### src/rtl/hazard_ctrl.sv
// Stall/flush sequencer for the 5-stage pipeline: load-use, taken-branch and dmem-wait hazards.
// Optional macro HAZARD_PERF_CNT_EN adds saturating 32-bit performance counters.
module hazard_ctrl #(
    parameter int MEM_TIMEOUT = 64,
    parameter int CNT_W       = 16
) (
    input  logic        clk,
    input  logic        rst_n,
    input  logic        id_valid,
    input  logic [4:0]  id_rs1_id,
    input  logic [4:0]  id_rs2_id,
    input  logic        ex_valid,
    input  logic        ex_mem_read,
    input  logic [4:0]  ex_rd,
    input  logic        ex_branch_taken,
    input  logic        mem_valid,
    input  logic        mem_req,
    input  logic        dmem_ready,
`ifdef HAZARD_PERF_CNT_EN
    output logic [31:0] perf_stall_cycles,
    output logic [31:0] perf_flushes,
    output logic [31:0] perf_load_use,
`endif
    output logic        pc_stall,
    output logic        if_id_stall,
    output logic        if_id_flush,
    output logic        id_ex_stall,
    output logic        id_ex_flush,
    output logic        ex_mem_stall,
    output logic        mem_wb_flush,
    output logic        mem_timeout
);
    typedef enum logic [1:0] {RUN, MEM_WAIT, ERROR} state_t;

    localparam logic [CNT_W-1:0] CNT_LAST = CNT_W'(MEM_TIMEOUT - 1);

    state_t           state;
    logic [CNT_W-1:0] wait_cnt;
    logic             mem_block, br_flush, load_use;
    logic             err_act, blk_act, br_act, lu_act;

    assign mem_block = mem_valid & mem_req & ~dmem_ready;
    assign br_flush  = ex_valid & ex_branch_taken;
    // x0 is never a real producer, so it cannot create a dependency.
    assign load_use  = ex_valid & ex_mem_read & (ex_rd != 5'd0) & id_valid &
                       ((ex_rd == id_rs1_id) | (ex_rd == id_rs2_id));

    // Priority decode: error > memory block > branch > load-use.
    assign err_act = (state == ERROR);
    assign blk_act = ~err_act & mem_block;
    assign br_act  = ~err_act & ~mem_block & br_flush;
    assign lu_act  = ~err_act & ~mem_block & ~br_flush & load_use;

    always_ff @(posedge clk or negedge rst_n) begin
        if (!rst_n) begin
            state    <= RUN;
            wait_cnt <= '0;
        end else begin
            case (state)
                RUN: begin
                    if (mem_block) begin
                        state    <= MEM_WAIT;
                        wait_cnt <= CNT_W'(1);
                    end else begin
                        wait_cnt <= '0;
                    end
                end
                MEM_WAIT: begin
                    if (dmem_ready) begin
                        state    <= RUN;
                        wait_cnt <= '0;
                    end else if (wait_cnt == CNT_LAST) begin
                        state <= ERROR;
                    end else begin
                        wait_cnt <= wait_cnt + CNT_W'(1);
                    end
                end
                default: state <= ERROR;
            endcase
        end
    end

    always_comb begin
        pc_stall     = 1'b0;
        if_id_stall  = 1'b0;
        if_id_flush  = 1'b0;
        id_ex_stall  = 1'b0;
        id_ex_flush  = 1'b0;
        ex_mem_stall = 1'b0;
        mem_wb_flush = 1'b0;
        mem_timeout  = 1'b0;
        if (!rst_n) begin
            mem_timeout = 1'b0;
        end else if (err_act) begin
            pc_stall     = 1'b1;
            if_id_stall  = 1'b1;
            id_ex_stall  = 1'b1;
            ex_mem_stall = 1'b1;
            mem_timeout  = 1'b1;
        end else if (blk_act) begin
            // Freeze everything up to MEM; a branch in EX re-presents once unblocked.
            pc_stall     = 1'b1;
            if_id_stall  = 1'b1;
            id_ex_stall  = 1'b1;
            ex_mem_stall = 1'b1;
            mem_wb_flush = 1'b1;
        end else if (br_act) begin
            if_id_flush = 1'b1;
            id_ex_flush = 1'b1;
        end else if (lu_act) begin
            pc_stall    = 1'b1;
            if_id_stall = 1'b1;
            id_ex_flush = 1'b1;
        end
    end

`ifdef HAZARD_PERF_CNT_EN
    always_ff @(posedge clk or negedge rst_n) begin
        if (!rst_n) begin
            perf_stall_cycles <= '0;
            perf_flushes      <= '0;
            perf_load_use     <= '0;
        end else begin
            if ((blk_act | lu_act) && perf_stall_cycles != '1)
                perf_stall_cycles <= perf_stall_cycles + 32'd1;
            if (br_act && perf_flushes != '1)
                perf_flushes <= perf_flushes + 32'd1;
            if (lu_act && perf_load_use != '1)
                perf_load_use <= perf_load_use + 32'd1;
        end
    end
`endif

endmodule

### config.mk
export PLATFORM = asap7
export DESIGN_NAME = hazard_ctrl
export DESIGN_NICKNAME = d
export VERILOG_FILES = /design/src/rtl/hazard_ctrl.sv
export SDC_FILE = /design/constraint.sdc
export NUM_CORES = 1
export LEC_CHECK = 0
export ABC_AREA = 1
export BUFFER_PORTS_ARGS = -buffer_cell BUFx4_ASAP7_75t_R
export CORE_ASPECT_RATIO = 1.75
export CORE_MARGIN = 1
export CORE_UTILIZATION = 35
export CORNER = WC
export DETAILED_ROUTE_END_ITERATION = 16
export PLACE_DENSITY = 0.66
export SETUP_SLACK_MARGIN = 30.0
export SYNTH_ARGS = -nofsm -noshare
export SYNTH_HDL_FRONTEND = slang
export SYNTH_SLANG_ARGS = --single-unit
### constraint.sdc
# times in ps, capacitances in fF
create_clock -name clk -period 464 [get_ports clk]
set_clock_uncertainty 20 [all_clocks]
set_input_delay 69.6 -clock clk [delete_from_list [all_inputs] [get_ports clk]]
set_output_delay 69.6 -clock clk [all_outputs]
set_load 1 [all_outputs]
### asap7_excerpts/config.mk
# Excerpt of asap7/config.mk
# A value set with ?= is a default, which the design's own settings replace.
export DONT_USE_CELLS          = *x1p*_ASAP7* *xp*_ASAP7*
export DONT_USE_CELLS          += SDF* ICG*
export MIN_ROUTING_LAYER       ?= M2
export MIN_CLK_ROUTING_LAYER   ?= M4
export MAX_ROUTING_LAYER       ?= M7
### asap7_excerpts/tech.lef
# Excerpt of asap7/lef/asap7_tech_1x_201209.lef
LAYER M2
  TYPE ROUTING ;
  DIRECTION HORIZONTAL ;
  WIDTH 0.018 ;
  PITCH 0.045 0.036 ;
END M2
LAYER M3
  TYPE ROUTING ;
  DIRECTION VERTICAL ;
  PITCH 0.036 ;
  WIDTH 0.018 ;
END M3
LAYER M4
  TYPE ROUTING ;
  DIRECTION HORIZONTAL ;
  PITCH 0.048 ;
  WIDTH 0.024 ;
END M4
LAYER M5
  TYPE ROUTING ;
  DIRECTION VERTICAL ;
  PITCH 0.048 ;
  WIDTH 0.024 ;
END M5
LAYER M6
  TYPE ROUTING ;
  DIRECTION HORIZONTAL ;
  PITCH 0.064 ;
  WIDTH 0.032 ;
END M6
LAYER M7
  TYPE ROUTING ;
  DIRECTION VERTICAL ;
  PITCH 0.064 ;
  WIDTH 0.032 ;
  TYPE ROUTING ;
  DIRECTION VERTICAL ;
END M7
# Excerpt of asap7/lef/asap7sc7p5t_28_R_1x_220121a.lef
SITE asap7sc7p5t
  CLASS CORE ;
  SIZE 0.054 BY 0.270 ;
END asap7sc7p5t
### asap7_excerpts/setRC.tcl
# Excerpt of asap7/setRC.tcl
# Resistance in kohm and capacitance in fF, per um of wire. Final timing uses extracted values instead.
set_layer_rc -layer M2 -resistance 4.62311E-02 -capacitance 1.84542E-01
set_layer_rc -layer M3 -resistance 3.63251E-02 -capacitance 1.53955E-01
set_layer_rc -layer M4 -resistance 2.03083E-02 -capacitance 1.89434E-01
set_layer_rc -layer M5 -resistance 1.93005E-02 -capacitance 1.71593E-01
set_layer_rc -layer M6 -resistance 1.18619E-02 -capacitance 1.76146E-01
set_layer_rc -layer M7 -resistance 1.25311E-02 -capacitance 1.47030E-01
set_wire_rc -signal -resistance 3.23151E-02 -capacitance 1.73323E-01
set_wire_rc -clock -resistance 5.13971E-02 -capacitance 1.44549E-01
### asap7_excerpts/cells.lib
/* Excerpt of the cell library that the flow read, with its values unchanged. Cells: for some kinds
   of gate, the type with the most total area after synthesis of the first run. Some cells of the
   worst setup path after layout of the first run are included. Delay tables are given for some arcs
   of that path, cut to the rows and columns near its slews and loads. Where several tables fit an
   arc's edges, the slowest sets its delay; tables that set no delay on this path are left out. All
   files have the units and conditions of the first. Everything else is left out. */
/* asap7/lib/NLDM/asap7sc7p5t_INVBUF_RVT_SS_nldm_220122.lib.gz */
library (asap7sc7p5t_INVBUF_RVT_SS_nldm_211120) {
  delay_model : table_lookup;
  capacitive_load_unit (1,ff);
  leakage_power_unit : "1pW";
  time_unit : "1ps";
  voltage_unit : "1V";
  nom_temperature : 100;
  nom_voltage : 0.63;
  operating_conditions (PVT_0P63V_100C) {
    process : 1;
    temperature : 100;
    voltage : 0.63;
  }
  lu_table_template (delay_template_7x7_x1) {
    variable_1 : input_net_transition;
    variable_2 : total_output_net_capacitance;
  }
  cell (BUFx4f_ASAP7_75t_R) {
    area : 0.11664;
    pin (Y) {
      direction : output;
      function : "A";
      timing () {
        related_pin : "A";
        timing_sense : positive_unate;
        timing_type : combinational;
        cell_rise (delay_template_7x7_x1) {
          index_1 ("40, 80, 160");
          index_2 ("2.88, 5.76");
          values ( \
            "35.4443, 40.6857", \
            "44.9828, 50.3963", \
            "58.4166, 64.1339" \
          );
        }
      }
    }
    pin (A) {
      direction : input;
      capacitance : 0.948612;
    }
  }
  cell (INVx1_ASAP7_75t_R) {
    area : 0.04374;
    pin (Y) {
      direction : output;
      function : "!A";
      timing () {
        related_pin : "A";
        timing_sense : negative_unate;
        timing_type : combinational;
        cell_fall (delay_template_7x7_x1) {
          index_1 ("10, 20, 40");
          index_2 ("0.72, 1.44");
          values ( \
            "10.0385, 13.475", \
            "13.3213, 17.2632", \
            "17.9629, 23.5335" \
          );
        }
      }
    }
    pin (A) {
      direction : input;
      capacitance : 0.578766;
    }
  }
}
/* asap7/lib/NLDM/asap7sc7p5t_OA_RVT_SS_nldm_211120.lib.gz */
library (asap7sc7p5t_OA_RVT_SS_nldm_211120) {
  lu_table_template (delay_template_7x7_x1) {
    variable_1 : input_net_transition;
    variable_2 : total_output_net_capacitance;
  }
  cell (OAI21x1_ASAP7_75t_R) {
    area : 0.11664;
    leakage_power () {
      value : 1909.21;
    }
    pin (Y) {
      direction : output;
      function : "(!A1 * !A2) + (!B)";
      timing () {
        related_pin : "B";
        timing_sense : negative_unate;
        timing_type : combinational;
        when : "(!A1 * A2)";
        cell_rise (delay_template_7x7_x1) {
          index_1 ("10, 20");
          index_2 ("0.72, 1.44, 2.88, 5.76");
          values ( \
            "10.0021, 12.4443, 17.2734, 26.6699", \
            "13.127, 16.0985, 20.9088, 30.3401" \
          );
        }
      }
    }
    pin (A1) {
      direction : input;
      capacitance : 1.02824;
    }
    pin (A2) {
      direction : input;
      capacitance : 0.874367;
    }
    pin (B) {
      direction : input;
      capacitance : 1.16756;
    }
  }
}
/* asap7/lib/NLDM/asap7sc7p5t_SEQ_RVT_SS_nldm_220123.lib */
library (asap7sc7p5t_SEQ_RVT_SS_nldm_220123) {
  cell (DFFASRHQNx1_ASAP7_75t_R) {
    area : 0.37908;
    leakage_power () {
      value : 4004.39;
    }
    pin (QN) {
      direction : output;
      function : "IQN";
    }
    pin (CLK) {
      direction : input;
      capacitance : 0.433982;
    }
    pin (D) {
      direction : input;
      capacitance : 0.527811;
    }
    pin (RESETN) {
      direction : input;
      capacitance : 0.704025;
    }
    pin (SETN) {
      direction : input;
      capacitance : 1.02641;
    }
    ff (IQN,IQNN) {
      clear : "!SETN";
      clocked_on : "CLK";
      next_state : "!D";
      preset : "!RESETN";
    }
  }
}
/* asap7/lib/NLDM/asap7sc7p5t_SIMPLE_RVT_SS_nldm_211120.lib.gz */
library (asap7sc7p5t_SIMPLE_RVT_SS_nldm_211120) {
  lu_table_template (delay_template_7x7_x1) {
    variable_1 : input_net_transition;
    variable_2 : total_output_net_capacitance;
  }
  cell (AND3x1_ASAP7_75t_R) {
    area : 0.08748;
    pin (Y) {
      direction : output;
      function : "(A * B * C)";
      timing () {
        related_pin : "A";
        timing_sense : positive_unate;
        timing_type : combinational;
        cell_rise (delay_template_7x7_x1) {
          index_1 ("20, 40");
          index_2 ("0.72, 1.44");
          values ( \
            "36.3848, 42.2546", \
            "42.2451, 48.0964" \
          );
        }
      }
    }
    pin (A) {
      direction : input;
      capacitance : 0.548668;
    }
    pin (B) {
      direction : input;
      capacitance : 0.511133;
    }
    pin (C) {
      direction : input;
      capacitance : 0.510343;
    }
  }
  cell (XOR2x2_ASAP7_75t_R) {
    area : 0.16038;
    leakage_power () {
      value : 3291.53;
    }
    pin (Y) {
      direction : output;
      function : "(A * !B) + (!A * B)";
    }
    pin (A) {
      direction : input;
      capacitance : 0.847255;
    }
    pin (B) {
      direction : input;
      capacitance : 0.901156;
    }
  }
}
* Word level (Yosys, flattened, before mapping)
Index checks and enable logic that the tools add are counted.
** Storage, ports and cells
- Register bits after elaboration :: 18
- Bits of input ports :: 24
- Output and inout port bits :: 8
- Logic and storage cells :: 61
** Cells by class
- Add/subtract/negate cells :: 1
- Eq/ne operators :: 8
- Multiplexer cells :: 28
- Bitwise gates (word level) :: 17
- Reduce and logical (&&, ||, !) cells :: 5
** Operator list (count)
- 16-bit 2-to-1 mux :: 2
- 16-bit case mux with 2 select lines :: 1
- 1-bit 2-to-1 mux :: 21
- 16-bit by 1-bit adder with 16-bit output, second input constant :: 1
- 16-bit by 6-bit == test with 1-bit output, second input constant :: 1
- 1-bit AND :: 12
- 5-bit == test :: 2
- 2-bit 2-to-1 mux :: 3
- 3-bit inequality test, second input constant :: 2
- 5-bit nonzero test :: 1
- 1-bit inverter :: 4
- 2-bit case mux with 2 select lines :: 1
- 2-bit AND reduction :: 2
- 2-bit by 1-bit == test with 1-bit output, second input constant :: 1
- 2-bit == test, second input constant :: 1
- 2-bit logical NOT :: 1
- 2-bit inequality test, second input constant :: 1
- 2-bit nonzero test :: 1
- 1-bit OR :: 1

* Longest topological paths before layout
Gate-level depths: netlist of the first run.
- Depth in word-level cells :: 11
- Depth in mapped cells :: 8
- Mapped depth without buffers :: 8

* Worst setup path after synthesis of the first run
No wires, ideal clock.
- Path kind :: register to register
- Start :: register wait_cnt[4]
- End :: register wait_cnt[11]
- Library setup time :: 40.3 ps
- Data arrival time :: 351.2 ps
- Required time :: 403.7 ps
- Setup slack :: 52.5 ps
- Stages on the path, launching flop included :: 8
- Path buffers :: 0
- Period minus slack after synthesis :: 411.5 ps
- Cell sequence :: DFFASRHQNx1 -> NOR2x1 -> NAND2x1 -> NOR3x1 -> NAND2x1 -> AND2x2 -> OAI21x1 -> OAI21x1
** Between the ends
- Cells in the longest elaborated chain, start to end :: 4
- Elaborated cells between the ends (all ways) :: 7
- Those cells by class :: add/sub (1); eq/ne (2); mux (3); reduce/logical (1)
** RTL lines
- from (decl) :: RTL line 38 : logic [CNT_W-1:0] wait_cnt;
- from (signal assigned) :: RTL line 75 : wait_cnt <= wait_cnt + CNT_W'(1);
- 16-bit by 1-bit adder with 16-bit output :: RTL line 75
- 16-bit 2-to-1 mux :: RTL line 72 : end else if (wait_cnt == CNT_LAST) begin
- 16-bit 2-to-1 mux :: RTL line 69 : if (dmem_ready) begin
- 16-bit case mux with 2 select lines :: RTL line 59 : case (state)
Parallel ways exist; a longest one is shown, timed or not. The select of a mux whose other input is x is not followed.
A chain may end at the register's enable or synchronous reset.

* Final worst setup path of the first run
- Start :: register state[1]
- End :: output port if_id_stall
** Between the ends
- Cells in the longest elaborated chain, start to end :: 10
- Elaborated cells between the ends (all ways) :: 12
- Those cells by class :: eq/ne (1); mux (5); bitwise (6)
** RTL lines
- from (decl) :: RTL line 37 : state_t state;
- from (signal assigned) :: RTL line 56 : state <= RUN;
- from (signal assigned) :: RTL line 62 : state <= MEM_WAIT;
- from (signal assigned) :: RTL line 70 : state <= RUN;
- 2-bit == test (*) :: RTL line 49 : assign err_act = (state == ERROR);
- 1-bit inverter :: RTL line 50, 51, 52
- 1-bit AND :: RTL line 51, 52
- 1-bit AND (2 in series) :: RTL line 52 : assign lu_act = ~err_act & ~mem_block & ~br_flush & load_use;
- 1-bit 2-to-1 mux :: RTL line 110 : end else if (lu_act) begin
- 1-bit 2-to-1 mux :: RTL line 107 : end else if (br_act) begin
- 1-bit 2-to-1 mux :: RTL line 100 : end else if (blk_act) begin
- 1-bit 2-to-1 mux (*) :: RTL line 94 : end else if (err_act) begin
- 1-bit 2-to-1 mux (*) :: RTL line 92 : if (!rst_n) begin
- to (decl) :: RTL line 25 : output logic if_id_stall,
Mark *: on every way between the ends. The rest lies on a longest branch, timed or not.

* The excerpt's cells in the synthesized netlist of the first run
** Instances and area
- DFFASRHQNx1 :: count 18, total area 6.823 um^2
- OAI21x1 :: count 18, total area 2.100 um^2
- XOR2x2 :: count 11, total area 1.764 um^2
- INVx1 :: count 17, total area 0.744 um^2
- AND3x1 :: count 7, total area 0.612 um^2
- types not in the excerpt (21) :: count 82, total area 9.302 um^2
- total :: count 153, total area 21.345 um^2

* Cell delays on the worst setup path of the routed design of the first run
Extracted parasitics: loads include the wires, and delays are computed at the effective capacitance, not at the whole load.
** Launch
- Path kind :: register to output
- Clock arrival at the launching flip-flop :: 66.6 ps
** Arc by arc
- DFFASRHQNx1 :: pins CLK->QN, transitions rise->fall, input wire delay 0.0 ps, slew at the input 46.5 ps, load 2.92 fF, cell delay 118.3 ps, arrival at the output 184.9 ps
- INVx2 :: pins A->Y, transitions fall->rise, input wire delay 0.2 ps, slew at the input 60.7 ps, load 1.30 fF, cell delay 21.4 ps, arrival at the output 206.6 ps
- AND3x1 :: pins A->Y, transitions rise->rise, input wire delay 0.1 ps, slew at the input 25.3 ps, load 1.18 fF, cell delay 41.7 ps, arrival at the output 248.4 ps
- AO21x1 :: pins B->Y, transitions rise->rise, input wire delay 0.1 ps, slew at the input 26.8 ps, load 1.25 fF, cell delay 30.6 ps, arrival at the output 279.0 ps
- INVx1 :: pins A->Y, transitions rise->fall, input wire delay 0.0 ps, slew at the input 24.9 ps, load 1.25 fF, cell delay 17.6 ps, arrival at the output 296.7 ps
- OAI21x1 :: pins B->Y, transitions fall->rise, input wire delay 0.1 ps, slew at the input 18.8 ps, load 2.03 fF, cell delay 17.6 ps, arrival at the output 314.3 ps
- BUFx4f :: pins A->Y, transitions rise->rise, input wire delay 0.1 ps, slew at the input 41.7 ps, load 1.19 fF, cell delay 32.7 ps, arrival at the output 347.2 ps
** At the end point
- Data arrival time :: 347.3 ps
- Required time :: 374.4 ps
- Setup slack :: 27.1 ps

==> flow_summary.json, run 1 <==
{
  "endpoint_kind": "primary output",
  "maxSlewViolCount": 0,
  "grt_pass1_vias": 1520,
  "design.core.area_sq_um": 58.3,
  "crit_family": "flip-flops",
  "clk_latency_ps": 67,
  "hold_viol_final": 0,
  "io_buffer_count": 31,
  "via_per_inst": 5.11,
  "place.gp.congestion": 0.530,
  "hp-class": "in -> async",
  "htreeDepth": 1,
  "cts_buffers": 3,
  "detail_route.first_pass.iterations": 2,
  "syn_area_sq_um": 21.3,
  "ys_seq_area_share_pct": 32.0,
  "place_area_sq_um": 27.9,
  "ir_drop_mv": 1.12,
  "fin_cells": 301,
  "setup_viol_count_final": 0,
  "clock-root-buffer": "BUFx2",
  "crit_cells": 6,
  "start_util_pct": 36.6,
  "max_slew_margin_pct": 67.8,
  "ant_nets": 0,
  "tns_ps": 0,
  "place_inst": 283,
  "seq_area_sq_um": 6.82,
  "cts_buffer_depth": 2,
  "synth-main-ff-cell": "DFFASRHQNx1",
  "maxCapViolCount": 0,
  "async_reset_ff_share_pct": 100,
  "critPathKind": "reg -> out",
  "chipHeight_um": 12.3,
  "drive_gt1_share_pct": 45.4,
  "r2r_cells": 7,
  "finalPower_w": 0.0000531,
  "grt_first_pass_wirelength_um": 666,
  "ys_ff_latch": 18,
  "wl_per_cell_um": 1.36,
  "wl_um": 410,
  "critPathArrivalTime_ps": 347,
  "synth_cell_types": 26,
  "diodes": 0,
  "multiInputGateArea_sq_um": 13.2,
  "worst_pin_slew_ps": 103,
  "cp.buffers_inverters": 3,
  "startpoint_type": "register",
  "rsz0062_at_grt": "true",
  "fill_cells": 335,
  "drt_iter0_drc": 14,
  "grtUsageTotal_pct": 5.50,
  "max_stage_delay_ps": 118,
  "fp-row-count": 37,
  "avgSynthCellArea_sq_um": 0.140,
  "design_area_sq_um": 29.5,
  "area_delta_synth_final_pct": 38.0,
  "grt_max_degree": 13,
  "dieArea_sq_um": 97.4,
  "required_ps": 374,
  "powerDensity_nw_per_um2": 1800,
  "dpl.hpwl_um": 338,
  "die_w_um": 7.90,
  "crit_chain": "INVx2 > AND3x1 > AO21x1 > INVx1 > OAI21x1 > BUFx4f",
  "clkTransAtPathRegs_ps": 47,
  "fin_crit_sh_pct": 94.2,
  "cts_tree": "built",
  "synthCells": 153,
  "ys_warn_count": 1,
  "grt_overflow_total": 0,
  "clock-sinks": 18,
  "fin_nets": 253,
  "outcome": "complete, no violations",
  "via_count": 1539,
  "power.leakage_nw": 338,
  "layout_min_cycle_time_ps": 437,
  "drc": 0,
  "crit_slowest_cell": "DFFASRHQNx1",
  "max_freq_ghz": 2.29,
  "ioPinCount": 32,
  "path_max_fanout": 3
}
[cell type report]
| cell class | count | area share [%] |
|---|---|---|
| Tap cell | 74 | 7.33 |
| Sequential cell | 18 | 23.2 |
| Multi-Input combinational cell | 109 | 44.9 |
| Clock buffer | 3 | 0.743 |
| Inverter | 19 | 3.02 |
| Tie cell | 18 | 2.67 |
| Timing Repair Buffer | 60 | 18.2 |
[cell usage after synthesis, types with 2 or more instances]
| library cell | count | area share, % |
|---|---|---|
| AND2x2 | 3 | 1.2 |
| AND3x1 | 7 | 2.9 |
| AND4x1 | 2 | 0.96 |
| AO21x1 | 2 | 0.82 |
| AOI21x1 | 2 | 1.1 |
| BUFx2 | 4 | 1.4 |
| DFFASRHQNx1 | 18 | 32 |
| INVx1 | 17 | 3.5 |
| INVx2 | 2 | 0.55 |
| NAND2x1 | 12 | 4.9 |
| NAND2x2 | 2 | 1.4 |
| NAND3x1 | 2 | 1.5 |
| NOR2x1 | 13 | 5.3 |
| NOR2x2 | 4 | 2.7 |
| NOR3x1 | 3 | 2.3 |
| OA21x2 | 5 | 2.4 |
| OAI21x1 | 18 | 9.8 |
| OAI22x1 | 8 | 5.5 |
| OR3x1 | 3 | 1.2 |
| OR4x1 | 2 | 0.96 |
| XNOR2x2 | 9 | 6.8 |
| XOR2x2 | 11 | 8.3 |
[placed cells by master, fill, tap and decap left out, drive strengths merged]
| cell | instances |
|---|---|
| AND2 | 3 |
| AND3 | 7 |
| AND4 | 2 |
| AO21 | 2 |
| AOI21 | 2 |
| BUF | 63 |
| DFFASRHQN | 18 |
| INV | 19 |
| NAND2 | 14 |
| NAND3 | 3 |
| NOR2 | 17 |
| NOR3 | 3 |
| OA21 | 5 |
| OAI21 | 18 |
| OAI22 | 8 |
| OR3 | 3 |
| OR4 | 2 |
| TIEHI | 18 |
| XNOR2 | 9 |
| XOR2 | 11 |
[final timing paths]
check | startpoint | end | slack, ps
max | state[1] | if_id_stall | 27
min | rst_n | wait_cnt[13] | 35
max reg2reg | state[0] | wait_cnt[10] | 46
min reg2reg | wait_cnt[14] | wait_cnt[14] | 70
max in group asynchronous | rst_n | wait_cnt[7] | 346
min in group clk | wait_cnt[14] | wait_cnt[14] | 70
[sequential cells by signal, indices dropped and copies added, names as in the netlist]
signal    cells
state         2
wait_cnt     16
[through the flow]
step | worst slack [ps] | utilization [%] | hold slack [ps]
after global routing | 13.7 | 50.6 | 36.7
after floorplan | 52.5 | - | 21.4
after global placement | 37.5 | 47.9 | 57.4
after detailed placement | 34.1 | 47.9 | 57.2
final | 27.1 | 50.6 | 35.4
after CTS | 24.7 | 49.2 | 36.3
[cells by family after synthesis]
| logic type | count (synthesis) | synth area share [%] |
|---|---|---|
| AND/OR/NAND/NOR | 54 | 26.7 |
| AO/OA/AOI/OAI | 35 | 19.6 |
| buffers and inverters | 25 | 6.49 |
| XOR/XNOR | 20 | 15.0 |
| flip-flops | 18 | 32.0 |
| other | 1 | 0.205 |
[layer usage]
layer	track usage, %	wire, um	up-vias
M3	13.4	238	60
M2	9.29	119	836
M6	0	0	0
M5	2.40	17	0
M7	0	0	-
M1	-	-	628
M4	1.19	34	15
[power breakdown]
part	switching (W)	internal [W]	leakage [nW]	total [W]
logic	0.00000704	0.00000924	303	0.0000166
clock network	0.0000107	0.00000524	2.83	0.0000159
registers	0.000000362	0.0000202	32.7	0.0000206
[timing repair]
action | in CTS | in global routing
hold endpoints to repair | 6 | 0
gates cloned | 0 | 0
hold buffers | 2 | 0
setup buffers | 5 | 8
gates resized for setup | 2 | 5
setup endpoints to repair | 5 | 16
[tightest hold or removal path: stages]
cell   delay (ps)
BUFx2          19
BUFx4          38
BUFx2          42
Note: power is estimated with default switching activity, not from simulation.
==> inputs of run 2 (changes only) <==
--- a/config.mk
+++ b/config.mk
@@ -5,14 +5,15 @@
 export SDC_FILE = /design/constraint.sdc
 export NUM_CORES = 1
 export LEC_CHECK = 0
-export ABC_AREA = 1
+export ABC_AREA = 0
 export BUFFER_PORTS_ARGS = -buffer_cell BUFx4_ASAP7_75t_R
 export CORE_ASPECT_RATIO = 1.75
 export CORE_MARGIN = 1
 export CORE_UTILIZATION = 35
 export CORNER = WC
 export DETAILED_ROUTE_END_ITERATION = 16
-export PLACE_DENSITY = 0.66
+export PLACE_DENSITY = 0.67
+export REMOVE_ABC_BUFFERS = 1
 export SETUP_SLACK_MARGIN = 30.0
 export SYNTH_ARGS = -nofsm -noshare
 export SYNTH_HDL_FRONTEND = slang
==> flow_summary.json, run 2 <==
{
  "largest_reg_flops": 16,
  "dpl.hpwl_um": 339,
  "fill_cells": 252,
  "area_delta_synth_final_pct": 42.3,
  "required_ps": 483,
  "tns_ps": 0,
  "ant_nets": 0,
  "reg_top3": "wait_cnt: 16 flops, state: 2 flops",
  "drt_iter0_drc": 33,
  "largest-register": "wait_cnt",
  "drc": 0,
  "ys_top_cells_by_count": "DFFASRHQNx1, AND3x1, BUFx2, XNOR2x2",
  "max_slew_margin_pct": 63.1,
  "utilization_pct": 51.5,
  "power.leakage_nw": 297,
  "die_w_um": 7.38,
  "grt_pass1_vias": 1510,
  "dp_slack_ps": 17.8,
  "cts_buffer_depth": 2,
  "place_inst": 248,
  "ys_warn_count": 1,
  "path_max_fanout": 5,
  "max_freq_ghz": 2.27,
  "dieArea_sq_um": 84.3,
  "ys_ff_latch": 18,
  "ir_drop_mv": 1.57,
  "endpoint_kind": "register",
  "grtUsageTotal_pct": 6.06,
  "ys_seq_area_share_pct": 38.5,
  "async_reset_ff_share_pct": 100,
  "maxCapViolCount": 0,
  "via_count": 1454,
  "place.gp.congestion": 0.482,
  "cts_tree": "built",
  "layout_min_cycle_time_ps": 440,
  "startpoint_type": "register",
  "diodes": 0,
  "synth-main-ff-cell": "DFFASRHQNx1",
  "powerDensity_nw_per_um2": 2300,
  "setup_viol_count_final": 0,
  "postLayoutSetupSlackWorst_ps": 23.7,
  "wl_um": 395,
  "yosysTopAreaCell": "DFFASRHQNx1",
  "outcome": "complete, no violations",
  "wl_per_cell_um": 1.50,
  "clock-root-buffer": "BUFx2",
  "grt_max_degree": 18,
  "layout_common_cells": "BUFx4, BUFx2, DFFASRHQNx1, TIEHIx1, AND3x1",
  "wl_m4_um": 26,
  "synth.most_common_cell": "DFFASRHQNx1",
  "maxSlewViolCount": 0,
  "clk_latency_ps": 67,
  "clkTransAtPathRegs_ps": 49,
  "yosys.area.top_type_share_pct": 38.5,
  "ioPinCount": 32,
  "fin_crit_sh_pct": 94.9,
  "clock-sinks": 18,
  "worst_pin_slew_ps": 118,
  "fp-row-count": 34,
  "hp-class": "in -> async",
  "wl_m3_um": 230,
  "hold_viol_final": 0,
  "detail_route.first_pass.iterations": 4,
  "start_util_pct": 36.2,
  "final_common_cell": "BUFx4",
  "chipHeight_um": 11.4,
  "finalPower_w": 0.0000580,
  "grt_overflow_total": 0,
  "io_buffer_count": 31,
  "fin_cells": 263,
  "fin_nets": 220,
  "rsz0062_at_grt": "true",
  "htreeDepth": 1,
  "rrSetupSlack_ps": 24,
  "critPathArrivalTime_ps": 459,
  "synth_cell_types": 27,
  "syn_area_sq_um": 17.7,
  "design.core.area_sq_um": 49.1,
  "grt_first_pass_wirelength_um": 654,
  "synthTopCellsByArea": "DFFASRHQNx1, XNOR2x2, AND3x1, OAI21x1, BUFx2",
  "avgSynthCellArea_sq_um": 0.140,
  "synthCells": 127,
  "critPathKind": "reg -> reg",
  "drive_gt1_share_pct": 46.2,
  "cts_buffers": 3,
  "m2_length_um": 106,
  "via_per_inst": 5.53
}
-- run 2: changes by cell type in the layout (fill, tap and decap cells not counted), sizes merged, moves of 4 or more --
cell	before	now
OR2	0	6
OR3	3	8
INV	19	8
AND3	7	17
OAI22	8	0
NAND2	14	6
NOR2	17	2
XOR2	11	1
OAI21	18	8
OA211	0	4
-- run 2: area by class of cell --
type | count | area, sq um | share of cell area, %
flip-flops and latches | 18 | 6.82 | 27.0
repair buffers | 58 | 5.19 | 20.6
tie cells | 18 | 0.787 | 3.12
inverters | 8 | 0.365 | 1.44
multi-input cells | 89 | 9.71 | 38.5
clock buffers | 4 | 0.394 | 1.56
well taps | 68 | 1.98 | 7.85
-- run 2: cell families after synthesis --
logic type                Yosys count  synth area share, %
and+or+nand+nor                    55                 29.3
AOI/OAI and AO/OA                  23                 15.5
buffers and inverters              19                 6.57
DFF                                18                 38.5
xor gates and xnor gates           11                 9.94
other                               1                0.247
-- run 2: worst paths after layout --
kind	start	end	cells past startpoint
setup / recovery	wait_cnt[3]	wait_cnt[12]	6
hold / removal	rst_n	state[0]	3
setup reg to reg	wait_cnt[3]	wait_cnt[12]	6
hold reg to reg	wait_cnt[12]	wait_cnt[12]	1
max in group asynchronous	rst_n	wait_cnt[13]	3
min in group clk	dmem_ready	state[0]	4
-- run 2: what timing repair did --
item,CTS,global route
hold buffers,2,0
cloned,0,0
setup buffers,5,4
hold endpoints to repair,1,0
pin swaps,7,5
resized for setup,4,0
setup endpoints to repair,9,12
-- run 2: per-stage QoR --
step,area (sq um),hold WS [ps]
after floorplan,17.7,21.4
after global placement,24.0,52.8
after CTS,24.9,24.9
after global routing,25.3,24.9
final,25.3,26.8
after detailed placement,24.0,52.9
-- run 2: routing by layer --
metal	track usage (%)	vias to the layer above	part of all wire, %
M5	3.02	0	8.4
M2	10.0	778	27
M1	-	565	-
M7	0	-	0
M4	1.45	34	6.6
M3	14.3	77	58
M6	0	0	0
-- run 2: power by group --
group          internal [W]  switching (W)
sequential        0.0000202    0.000000258
clock             0.0000109      0.0000110
combinational    0.00000921     0.00000619
-- run 2: critical path, stage by stage (launching register included) --
cell	delay, ps
DFFASRHQNx1	100
OR4x1	68
OR5x1	75
BUFx3	39
OR3x1	49
OR2x2	42
AOI21x1	18
